==> src/rtl/tlb_port_arbiter_pkg.sv <==
// Shared definitions for the TLB search-port arbiter: default widths,
// maintenance op-code constants and the maintenance FSM state encoding.
// Imported by tlb_port_arbiter and tlb_lookup_mux.
package tlb_port_arbiter_pkg;

    localparam int VPN2_W = 19;
    localparam int ASID_W = 8;
    localparam int IDX_W  = 4;
    localparam int PFN_W  = 20;

    localparam logic [1:0] OP_TLBP  = 2'b00;
    localparam logic [1:0] OP_TLBR  = 2'b01;
    localparam logic [1:0] OP_TLBWI = 2'b10;
    localparam logic [1:0] OP_TLBWR = 2'b11;

    typedef enum logic [1:0] {
        ST_IDLE  = 2'd0,
        ST_DRAIN = 2'd1,
        ST_EXEC  = 2'd2,
        ST_DONE  = 2'd3
    } arb_state_t;

endpackage

==> src/rtl/tlb_lookup_mux.sv <==
// Grant logic and TLB search-key mux for the shared TLB search port.
// Ports: arb_en/idle qualifiers from the FSM, per-requester req/key, probe
// key (cp0_hi_vpn2 + cp0_asid), combinational grants and the s_* search key.
// Optional feature macro: TLB_ARB_STARVE_GUARD_EN (instruction-side starvation
// counter); without it data always beats instruction.
module tlb_lookup_mux #(
    parameter int VPN2_W     = tlb_port_arbiter_pkg::VPN2_W,
    parameter int ASID_W     = tlb_port_arbiter_pkg::ASID_W,
    parameter int STARVE_MAX = 3
) (
    input  logic              clk,
    input  logic              rst,
    input  logic              arb_en,
    input  logic              idle,
    input  logic              probe_en,
    input  logic              inst_req,
    input  logic              data_req,
    input  logic [VPN2_W-1:0] inst_vpn2,
    input  logic              inst_odd,
    input  logic [VPN2_W-1:0] data_vpn2,
    input  logic              data_odd,
    input  logic [ASID_W-1:0] cp0_asid,
    input  logic [VPN2_W-1:0] cp0_hi_vpn2,
    output logic              inst_grant,
    output logic              data_grant,
    output logic [VPN2_W-1:0] s_vpn2,
    output logic              s_odd,
    output logic [ASID_W-1:0] s_asid
);

    logic inst_win;

`ifdef TLB_ARB_STARVE_GUARD_EN
    localparam int CNT_W = (STARVE_MAX < 2) ? 1 : $clog2(STARVE_MAX + 1);

    logic [CNT_W-1:0] starve_cnt;

    assign inst_win = (starve_cnt == CNT_W'(STARVE_MAX));

    // Counts instruction-side denials while IDLE (maintenance denials included);
    // saturates so a long maintenance stall cannot wrap it.
    always_ff @(posedge clk or posedge rst) begin
        if (rst) begin
            starve_cnt <= '0;
        end else if (inst_grant) begin
            starve_cnt <= '0;
        end else if (idle && inst_req && !inst_win) begin
            starve_cnt <= starve_cnt + 1'b1;
        end
    end
`else
    logic unused_ok;
    assign unused_ok = &{1'b0, clk, rst, idle, STARVE_MAX[0]};
    assign inst_win  = 1'b0;
`endif

    always_comb begin
        data_grant = arb_en && data_req && !(inst_win && inst_req);
        inst_grant = arb_en && inst_req && !data_grant;
    end

    always_comb begin
        s_vpn2 = '0;
        s_odd  = 1'b0;
        s_asid = '0;
        if (data_grant) begin
            s_vpn2 = data_vpn2;
            s_odd  = data_odd;
            s_asid = cp0_asid;
        end else if (inst_grant) begin
            s_vpn2 = inst_vpn2;
            s_odd  = inst_odd;
            s_asid = cp0_asid;
        end else if (probe_en) begin
            // TLBP always probes with the even page of EntryHi's pair
            s_vpn2 = cp0_hi_vpn2;
            s_odd  = 1'b0;
            s_asid = cp0_asid;
        end
    end

endmodule

==> src/rtl/tlb_port_arbiter.sv <==
// Shares the TLB search port between IMMU and DMMU and sequences TLBP/TLBR/
// TLBWI/TLBWR (IDLE->DRAIN->EXEC->DONE) so they never overlap a lookup.
// Ports: per-requester req/key/grant/rsp_valid, shared registered rsp_*,
// maintenance op handshake + CP0 strobes, TLB search key/result and strobes.
// Optional feature macro: TLB_ARB_STARVE_GUARD_EN (see tlb_lookup_mux).
module tlb_port_arbiter #(
    parameter int VPN2_W     = tlb_port_arbiter_pkg::VPN2_W,
    parameter int ASID_W     = tlb_port_arbiter_pkg::ASID_W,
    parameter int IDX_W      = tlb_port_arbiter_pkg::IDX_W,
    parameter int PFN_W      = tlb_port_arbiter_pkg::PFN_W,
    parameter int STARVE_MAX = 3
) (
    input  logic              clk,
    input  logic              rst,
    input  logic              inst_req,
    input  logic              data_req,
    input  logic [VPN2_W-1:0] inst_vpn2,
    input  logic [VPN2_W-1:0] data_vpn2,
    input  logic              inst_odd,
    input  logic              data_odd,
    output logic              inst_grant,
    output logic              data_grant,
    output logic              inst_rsp_valid,
    output logic              data_rsp_valid,
    output logic              rsp_hit,
    output logic [IDX_W-1:0]  rsp_index,
    output logic [PFN_W-1:0]  rsp_pfn,
    output logic [2:0]        rsp_c,
    output logic              rsp_d,
    output logic              rsp_v,
    input  logic [ASID_W-1:0] cp0_asid,
    input  logic [VPN2_W-1:0] cp0_hi_vpn2,
    input  logic              op_valid,
    input  logic [1:0]        op_code,
    output logic              op_ready,
    output logic              op_done,
    output logic              tlbp_write,
    output logic              tlbr_write,
    output logic [IDX_W:0]    tlbp_index,
    output logic [VPN2_W-1:0] tlb_s_vpn2,
    output logic              tlb_s_odd,
    output logic [ASID_W-1:0] tlb_s_asid,
    input  logic              tlb_s_hit,
    input  logic [IDX_W-1:0]  tlb_s_index,
    input  logic [PFN_W-1:0]  tlb_s_pfn,
    input  logic [2:0]        tlb_s_c,
    input  logic              tlb_s_d,
    input  logic              tlb_s_v,
    output logic              tlb_w_en,
    output logic              tlb_w_random,
    output logic              tlb_r_en
);

    import tlb_port_arbiter_pkg::*;

    arb_state_t state, state_nxt;
    logic [1:0] op_q;
    logic       arb_en;
    logic       probe_en;

    // Grants and op_ready are combinational, so they are explicitly held low
    // while reset is asserted rather than relying on the state register alone.
    assign arb_en   = (state == ST_IDLE) && !op_valid && !rst;
    assign op_ready = (state == ST_IDLE) && op_valid && !rst;
    assign probe_en = (state == ST_EXEC) && (op_q == OP_TLBP);

    always_ff @(posedge clk or posedge rst) begin
        if (rst) begin
            state <= ST_IDLE;
            op_q  <= OP_TLBP;
        end else begin
            state <= state_nxt;
            if (op_ready) begin
                op_q <= op_code;
            end
        end
    end

    always_comb begin
        state_nxt    = state;
        tlb_w_en     = 1'b0;
        tlb_w_random = 1'b0;
        tlb_r_en     = 1'b0;
        op_done      = 1'b0;
        tlbp_write   = 1'b0;
        tlbr_write   = 1'b0;
        case (state)
            ST_IDLE: begin
                if (op_valid) begin
                    state_nxt = ST_DRAIN;
                end
            end
            ST_DRAIN: begin
                state_nxt = ST_EXEC;
            end
            ST_EXEC: begin
                tlb_w_en     = (op_q == OP_TLBWI) || (op_q == OP_TLBWR);
                tlb_w_random = (op_q == OP_TLBWR);
                tlb_r_en     = (op_q == OP_TLBR);
                state_nxt    = ST_DONE;
            end
            ST_DONE: begin
                op_done    = 1'b1;
                tlbp_write = (op_q == OP_TLBP);
                tlbr_write = (op_q == OP_TLBR);
                state_nxt  = ST_IDLE;
            end
            default: begin
                state_nxt = ST_IDLE;
            end
        endcase
    end

    tlb_lookup_mux #(
        .VPN2_W     (VPN2_W),
        .ASID_W     (ASID_W),
        .STARVE_MAX (STARVE_MAX)
    ) u_lookup_mux (
        .clk         (clk),
        .rst         (rst),
        .arb_en      (arb_en),
        .idle        (state == ST_IDLE),
        .probe_en    (probe_en),
        .inst_req    (inst_req),
        .data_req    (data_req),
        .inst_vpn2   (inst_vpn2),
        .inst_odd    (inst_odd),
        .data_vpn2   (data_vpn2),
        .data_odd    (data_odd),
        .cp0_asid    (cp0_asid),
        .cp0_hi_vpn2 (cp0_hi_vpn2),
        .inst_grant  (inst_grant),
        .data_grant  (data_grant),
        .s_vpn2      (tlb_s_vpn2),
        .s_odd       (tlb_s_odd),
        .s_asid      (tlb_s_asid)
    );

    // Response fields only load on a grant; the per-requester valid bits
    // tell each MMU whether the shared fields belong to it this cycle.
    always_ff @(posedge clk or posedge rst) begin
        if (rst) begin
            inst_rsp_valid <= 1'b0;
            data_rsp_valid <= 1'b0;
            rsp_hit        <= 1'b0;
            rsp_index      <= '0;
            rsp_pfn        <= '0;
            rsp_c          <= '0;
            rsp_d          <= 1'b0;
            rsp_v          <= 1'b0;
            tlbp_index     <= '0;
        end else begin
            inst_rsp_valid <= inst_grant;
            data_rsp_valid <= data_grant;
            if (inst_grant || data_grant) begin
                rsp_hit   <= tlb_s_hit;
                rsp_index <= tlb_s_index;
                rsp_pfn   <= tlb_s_pfn;
                rsp_c     <= tlb_s_c;
                rsp_d     <= tlb_s_d;
                rsp_v     <= tlb_s_v;
            end
            if (probe_en) begin
                tlbp_index <= {!tlb_s_hit, tlb_s_index};
            end
        end
    end

endmodule

==> config.mk <==
export PLATFORM = asap7
export DESIGN_NAME = tlb_port_arbiter
export DESIGN_NICKNAME = d
export VERILOG_FILES = /design/src/rtl/tlb_port_arbiter_pkg.sv /design/src/rtl/tlb_lookup_mux.sv /design/src/rtl/tlb_port_arbiter.sv
export SDC_FILE = /design/constraint.sdc
export NUM_CORES = 1
export LEC_CHECK = 0
export ABC_AREA = 1
export ABC_CLOCK_PERIOD_IN_PS = 480
export BUFFER_PORTS_ARGS = -buffer_cell BUFx2_ASAP7_75t_R
export CORE_MARGIN = 2
export CORE_UTILIZATION = 41
export CORNER = BC
export CTS_BUF_LIST = BUFx4_ASAP7_75t_R BUFx8_ASAP7_75t_R
export DETAILED_ROUTE_END_ITERATION = 6
export PLACE_DENSITY_LB_ADDON = 0.3
export SYNTH_ARGS = -nofsm -noshare
export SYNTH_HDL_FRONTEND = slang
export SYNTH_HIERARCHICAL = 1
export SYNTH_MINIMUM_KEEP_SIZE = 0
export SYNTH_SLANG_ARGS = --single-unit
==> constraint.sdc <==
# times in ps, capacitances in fF
create_clock -name clk -period 480 [get_ports clk]
set_clock_uncertainty 15 [all_clocks]
set_input_delay 96 -clock clk [delete_from_list [all_inputs] [get_ports clk]]
set_output_delay 96 -clock clk [all_outputs]
set_load 1 [all_outputs]
==> metrics.txt, run 1 <==
Power per Cell Area=11700 nW/um2; clk sink count=41; Nets=657; final non-filler cell total=630; CP bufs+invs=2; Final ANT Viol Nets=0; type of origin of the critical path=flop; post-synthesis cell area=45.1 um2; Arr. time, crit path=298 ps; Ports=178; clk root buf=BUFx4; Seq cells post-synth=41; Post-CTS Resized=0; Setup-failing EPs final=0; cts bufs inserted=5; Worst Path Max Fanout=34; hold path startpoint=rsp_pfn[19]; commonest non-fill, non-tap cell in the layout=BUFx2; Initial Util=42.2%; R2R depth=9; GR Overflow Total=0; vias per std cell=5.71; DP Wirelength=1.03 mm; worst path required time=369 ps; share of cells above drive strength 1=41.0%; Hold EP=rsp_pfn[19]; slowest stage delay, CP=64 ps; Post-route DRC=0; Worst Hold Class=flop to flop; status=finished, final reports clean; Port Buffer Count=177; multi-input logic area=23.4 um2; hold path cells=1; CP Capture Type=output port; relative slew slack=54.2%; CTS max path bufs=2; Post-Syn Area per Cell=0.132 um2; period utilisation layout=85.2%; final worst setup slack=71.2 ps; DIE HEIGHT=14.5 um; f_max=2450 MHz; core area=107 um2; CTS tree=done; antenna cells=0; fin crit period=409 ps; Final TNS setup=0 ps; fill count=632; drt total wl=1.18 mm; sequential element share of the synthesized area=34.4%; IR drop worst, VDD=4.07 mV; via count=3595; row cnt=38; drt pass-1 iters=2; r2r startpoint=state[1]; RSZ-0062 raised after global routing=no; worst reg-to-reg setup slack=163 ps; most frequent cells in the layout=BUFx2, OAI21x1, INVx1; pre-CTS setup slack=98.4 ps; H-tree levels=2; maxcap violations=0; critical path class=flop to output port; vias in the first global route=3488; All-Layer GR Usage=6.74%; Max Slew Vio Count=0; most used cell, CP=NAND2x2; Clock Latency Late Sink=41 ps; Crit path max-delay family=simple AND/OR/NAND/NOR gates; Register Area=15.5 um2; drt initial violations=85; DR WL/cell=1.87 um; Reg-to-Reg End=rsp_pfn[7]; clock-pin slew on the worst setup and hold paths=19 ps; die area=210 um2; largest net degree at the start of global routing=45; slew at the pin closest to its max-slew limit=147 ps; dpl cells=622; first-pass GRT wire length=1.84 mm; gpl congestion=0.560; post-synth cell types=21; slowest CP cell=NAND2x2; Syn-to-layout area delta=33.9%; Die W=14.5 um; Post-Synthesis Cells=343; cts hold-fix bufs=0; Yosys warnings=33; Post-CTS Setup Bufs=0; final hold vios=0; critical path cell sequence=NAND2x2, INVx2, AND3x1, NAND2x2, NOR3x1, OAI21x1, BUFx2; LEAKAGE=31.6 nW
==> cells by family after synthesis <==
family                 after synthesis  share of synthesized area, %
other                                1                        0.0969
flip-flops                          41                          34.4
buffers and inverters               92                          13.5
AND/OR/NAND/NOR                    109                          26.1
AO/OA/AOI/OAI                      100                          25.8
==> cells in the mapped netlist <==
cell type	count	share of area [%]
AND2x2	6	1.2
AND3x1	4	0.78
AOI21x1	15	3.9
BUFx12f	5	2.9
BUFx2	6	0.97
BUFx3	2	0.39
BUFx6f	6	1.9
DFFASRHQNx1	41	34
INVx1	69	6.7
INVx2	2	0.26
INVx3	1	0.16
INVx4	1	0.19
NAND2x1	48	9.3
NAND2x2	24	7.8
NOR2x1	14	2.7
NOR2x2	1	0.32
NOR3x1	11	3.9
OA21x2	1	0.23
OAI21x1	84	22
OR2x2	1	0.19
TIEHIx1	1	0.097
==> layer usage <==
metal | routed length (um) | GRT usage (%)
M2 | 358 | 12.4
M3 | 475 | 11.3
M4 | 206 | 5.51
M5 | 139 | 4.53
M6 | 0 | 0
M7 | 0 | 0
==> sequential cells by signal (all words and copies together) (netlist names) <==
register / flops
rsp_pfn: 20
state: 2
rsp_hit: 1
op_q: 2
rsp_v: 1
data_rsp_valid: 1
rsp_c: 3
rsp_d: 1
rsp_index: 4
inst_rsp_valid: 1
tlbp_index: 5
==> worst max path at each step <==
stage	start	cells after the start	slack, ps	end
after floorplan	rst	7	62	tlb_s_odd
after global placement	data_req	6	100	tlb_s_vpn2[15]
after detailed placement	data_req	6	98	tlb_s_vpn2[11]
after CTS	state[1]	7	73	tlb_s_vpn2[7]
after global routing	state[1]	7	59	tlb_s_vpn2[7]
final	state[1]	7	71	tlb_s_vpn2[8]
==> stage by stage <==
step	utilization, %	hold WS (ps)	power, mW	area [um2]
global route	56.5	23.9	0.740	60.4
global placement	55.8	22.7	0.641	59.7
CTS	56.5	23.1	0.715	60.4
detailed placement	55.8	23.0	0.646	59.7
finish	56.5	22.9	0.704	60.4
floorplan	-	21.9	0.512	46.9
==> worst register-to-register path, stage delays in order, from the launching register on <==
cell and delay (ps):
DFFASRHQNx1 63, NAND2x2 26, INVx2 14, AND3x1 24, NAND2x2 18, INVx4 34, OR2x2 35, BUFx6f 21
NAND2x1 52, OAI21x1 11
==> area by class of cell <==
cell class	count	share of cell area, %
Multi-Input combinational cell	209	38.8
Tap cell	76	3.67
Timing Repair Buffer	182	22.2
Sequential cell	41	25.7
Inverter	73	5.45
Clock inverter	3	0.338
Clock buffer	5	0.845
Tie cell	41	2.97
==> power by group <==
group          switching [mW]  total [mW]  internal, mW
registers              0.0536       0.274         0.220
clock network          0.0431      0.0708        0.0277
logic                   0.194       0.359         0.166
(Power assumes the default switching activity.)
==> run 2, diff against run 1 <==
--- a/config.mk
+++ b/config.mk
@@ -8,7 +8,7 @@
 export ABC_AREA = 1
 export ABC_CLOCK_PERIOD_IN_PS = 480
 export BUFFER_PORTS_ARGS = -buffer_cell BUFx2_ASAP7_75t_R
-export CORE_MARGIN = 2
+export CORE_MARGIN = 3
 export CORE_UTILIZATION = 41
 export CORNER = BC
 export CTS_BUF_LIST = BUFx4_ASAP7_75t_R BUFx8_ASAP7_75t_R
==> metrics.txt, run 2 (synthesis results as in run 1) <==
status=finished, final reports clean; cts bufs inserted=5; WL M2=353 um; Biggest register=rsp_pfn; type of origin of the critical path=flop; CP bufs+invs=3; wire length on M3=467 um; core area=104 um2; DR WL/cell=2.15 um; placed cell area=59.6 um2; CTS max path bufs=2; Ports=178; M4 Use GR=7.30%; drt pass-1 iters=4; Power per Cell Area=11800 nW/um2; M4 wire length=335 um; worst path required time=369 ps; antenna cells=0; final non-filler cell total=628; Crit path max-delay family=buffers and inverters; drt total wl=1.35 mm; Initial Util=43.3%; Arr. time, crit path=298 ps; slew at the pin closest to its max-slew limit=113 ps; Die W=16.5 um; All-Layer GR Usage=5.89%; row cnt=37; final hold vios=0; GR Overflow Total=0; GR Layer Usage M2=8.95%; Post-CTS Setup Bufs=0; Syn-to-layout area delta=33.7%; vias per std cell=5.67; Final TNS setup=0 ps; relative slew slack=64.8%; most frequent cells in the layout=BUFx2, OAI21x1, INVx1; biggest registers after layout=rsp_pfn: 20 flops, tlbp_index: 5 flops, rsp_index: 4 flops; Setup-failing EPs final=0; first-pass GRT wire length=1.98 mm; Clock Latency Late Sink=42 ps; DP Wirelength=1.20 mm; drt initial violations=36; clock-pin slew on the worst setup and hold paths=18 ps; slowest CP cell=DFFASRHQNx1; Worst Path Max Fanout=27; Port Buffer Count=177; clk root buf=BUFx4; die area=272 um2; LEAKAGE=31.7 nW; Post-route DRC=0; critical path class=flop to output port; period utilisation layout=85.2%; GRT M3 Usage=9.05%; via count=3560; CTS tree=done; gpl congestion=0.544; Final ANT Viol Nets=0; largest net degree at the start of global routing=51; RSZ-0062 raised after global routing=no; Nets=657; slowest stage delay, CP=63 ps; critical path cell sequence=NAND2x2, INVx2, AND3x1, NAND2x2, BUFx3, OAI21x1, OAI21x1, BUFx2; f_max=2440 MHz; commonest non-fill, non-tap cell in the layout=BUFx2; number of flip-flops in the largest register=20; CP Capture Type=output port; final instance area=60.3 um2; Final Util=58.0%; IR drop worst, VDD=4.14 mV; clk sink count=41; Worst Hold Class=flop to flop; fin crit period=409 ps; fill count=572; share of cells above drive strength 1=41.0%; cts hold-fix bufs=0; Post-CTS Resized=0; Max Slew Vio Count=0; vias in the first global route=3619; maxcap violations=0; DIE HEIGHT=16.5 um; dpl cells=620; H-tree levels=2; grt peak-use layer=M3
[run 2: cell counts in the layout (fill, tap and decap cells not counted)]
No cell type changed its count.
[run 2: per-stage QoR]
stage	hold slack, ps	total power, mW	worst slack (ps)
floorplan	21.9	0.512	61.7
global placement	22.6	0.646	101
detailed placement	23.0	0.652	98.3
CTS	23.1	0.720	76.6
global route	23.8	0.745	64.5
finish	22.8	0.709	70.9
[run 2: routing by layer]
metal,vias up,part of all wire (%)
M1,1429,-
M2,1795,26
M3,250,35
M4,82,25
M5,2,14
M6,2,0
M7,-,0
[run 2: final timing paths]
kind	from	endpoint	slack, ps	cells past startpoint
setup / recovery	state[1]	tlb_s_vpn2[13]	71	8
hold / removal	rsp_d	rsp_d	23	1
setup reg to reg	state[1]	rsp_pfn[13]	135	9
hold reg to reg	rsp_d	rsp_d	23	1
max in group asynchronous	rst	rsp_hit	348	3
min in group asynchronous	rst	tlbp_index[0]	66	3
[run 2: cell type report]
type | count | area (um2) | share of cell area, %
well taps | 74 | 2.16 | 3.58
clock inverters | 3 | 0.204 | 0.338
clock buffers | 5 | 0.510 | 0.846
inverters | 73 | 3.30 | 5.46
flip-flops and latches | 41 | 15.5 | 25.8
repair buffers | 182 | 13.4 | 22.2
multi-input cells | 209 | 23.4 | 38.8
tie cells | 41 | 1.79 | 2.97
[run 2: where the power goes]
group / total, mW / switching, mW / leakage [nW] / internal [mW]
sequential: 0.275 / 0.0546 / 4.79 / 0.220
combinational: 0.363 / 0.197 / 26.4 / 0.166
clock: 0.0712 / 0.0434 / 0.511 / 0.0277
==> run 3, diff against run 2 <==
--- a/config.mk
+++ b/config.mk
@@ -5,7 +5,6 @@
 export SDC_FILE = /design/constraint.sdc
 export NUM_CORES = 1
 export LEC_CHECK = 0
-export ABC_AREA = 1
 export ABC_CLOCK_PERIOD_IN_PS = 480
 export BUFFER_PORTS_ARGS = -buffer_cell BUFx2_ASAP7_75t_R
 export CORE_MARGIN = 3
@@ -13,6 +12,7 @@
 export CORNER = BC
 export CTS_BUF_LIST = BUFx4_ASAP7_75t_R BUFx8_ASAP7_75t_R
 export DETAILED_ROUTE_END_ITERATION = 6
+export HOLD_SLACK_MARGIN = 5.0
 export PLACE_DENSITY_LB_ADDON = 0.3
 export SYNTH_ARGS = -nofsm -noshare
 export SYNTH_HDL_FRONTEND = slang
==> metrics.txt, run 3 <==
GR Overflow Total=0; Register Area=15.5 um2; Biggest register=rsp_pfn; Final TNS setup=0 ps; critical path cell sequence=NAND2x1, OR3x1, INVx1, INVx1, NOR2x2, OA21x2, BUFx2; final non-filler cell total=546; M4 wire length=382 um; pre-CTS setup slack=111 ps; number of flip-flops in the largest register=20; CP Capture Type=output port; Power per Cell Area=12400 nW/um2; WL M2=353 um; Power Total=0.639 mW; Die W=15.5 um; RSZ-0062 raised after global routing=no; drt initial violations=79; clock-pin slew on the worst setup and hold paths=18 ps; first-pass GRT wire length=1.93 mm; final hold vios=0; CTS max path bufs=2; multi-input logic area=16.4 um2; gpl congestion=0.556; slowest CP cell=DFFASRHQNx1; wire length on M3=463 um; vias in the first global route=3315; antenna cells=0; CTS tree=done; commonest non-fill, non-tap cell in the layout=BUFx2; final worst setup slack=73.2 ps; Clock Latency Late Sink=41 ps; Nets=582; f_max=2460 MHz; die area=240 um2; critical path class=flop to output port; Initial Util=42.7%; placed cell area=51.1 um2; clk root buf=BUFx4; Syn-to-layout area delta=39.6%; Post-Synthesis Cells=278; period utilisation layout=84.8%; slowest stage delay, CP=76 ps; dpl cells=539; vias per std cell=6.28; status=finished, final reports clean; type of origin of the critical path=flop; LEAKAGE=28.4 nW; Post-Syn Area per Cell=0.133 um2; drt pass-1 iters=4; share of cells above drive strength 1=57.1%; Post-route DRC=0; largest net degree at the start of global routing=50; cts bufs inserted=5; slew at the pin closest to its max-slew limit=104 ps; via count=3427; All-Layer GR Usage=6.46%; row cnt=34; Yosys warnings=33; Arr. time, crit path=296 ps; DP Wirelength=1.13 mm; Final ANT Viol Nets=0; Post-CTS Resized=0; biggest registers after layout=rsp_pfn: 20 flops, tlbp_index: 5 flops, rsp_index: 4 flops; core area=86.8 um2; worst path required time=369 ps; maxcap violations=0; clk sink count=41; IR drop worst, VDD=3.39 mV; relative slew slack=67.4%; final instance area=51.7 um2; post-synthesis cell area=37.0 um2; Port Buffer Count=177; DIE HEIGHT=15.5 um; Max Slew Vio Count=0; most used cell, CP=INVx1; H-tree levels=2; Post-CTS Setup Bufs=0; drt total wl=1.35 mm; most frequent cells in the layout=BUFx2, INVx1, DFFASRHQNx1, TIEHIx1, OA21x2; Ports=178; fill count=517; Setup-failing EPs final=0; Worst Path Max Fanout=20; fin crit period=407 ps; Worst Hold Class=flop to flop; DR WL/cell=2.47 um; cts hold-fix bufs=0
[run 3: cell types whose count changed in the layout (fill, tap and decap cells not counted), sizes merged, moves of 4 or more]
cell	before	now
OAI21	84	0
NAND2	72	1
OA21	1	37
AO21	0	30
INV	76	54
AO32	0	20
OA211	0	19
OR2	1	19
NOR3	11	0
AOI21	15	5
NOR2	15	9
AND5	0	5
BUF	187	183
OR4	0	4
[run 3: final cells by class]
| class | count | area share (%) |
|---|---|---|
| multi-input combinational | 159 | 31.7 |
| tap | 68 | 3.84 |
| clock inverter | 2 | 0.254 |
| sequential | 41 | 30.1 |
| timing repair buffer | 178 | 25.1 |
| tie | 41 | 3.47 |
| inverter | 52 | 4.57 |
| clock buffer | 5 | 0.987 |
[run 3: per-stage QoR]
stage,util (%),hold slack [ps]
2_1_floorplan,-,23.2
3_3_place_gp,58.9,24.5
3_5_place_dp,58.9,24.8
4_1_cts,59.6,25.0
5_1_grt,59.6,26.0
6_report,59.6,24.6
[run 3: worst paths after layout]
check / start / to / slack [ps] / cells past startpoint
max: state[0] / tlb_s_asid[4] / 73 / 7
min: tlbp_index[4] / tlbp_index[4] / 25 / 1
max reg2reg: state[0] / rsp_index[0] / 148 / 8
min reg2reg: tlbp_index[4] / tlbp_index[4] / 25 / 1
max in group asynchronous: rst / rsp_c[0] / 356 / 3
min in group asynchronous: rst / op_q[1] / 67 / 3
[run 3: per-layer routing]
metal | vias up | share of wire, % | track usage [%]
M1 | 1314 | - | -
M2 | 1731 | 26 | 9.84
M3 | 299 | 34 | 9.25
M4 | 83 | 28 | 9.45
M5 | 0 | 11 | 4.50
M6 | 0 | 0 | 0
M7 | - | 0 | 0
[run 3: critical path: cells and delay by family (launching register included)]
| family | cells | cell delay, ps |
|---|---|---|
| compound gates | 1 | 25 |
| simple gates | 3 | 74 |
| flops | 1 | 76 |
| buf+inv | 3 | 71 |
[run 3: report_power, final]
part           internal, mW  switching (mW)
combinational         0.170           0.144
sequential            0.217          0.0402
clock                0.0268          0.0410
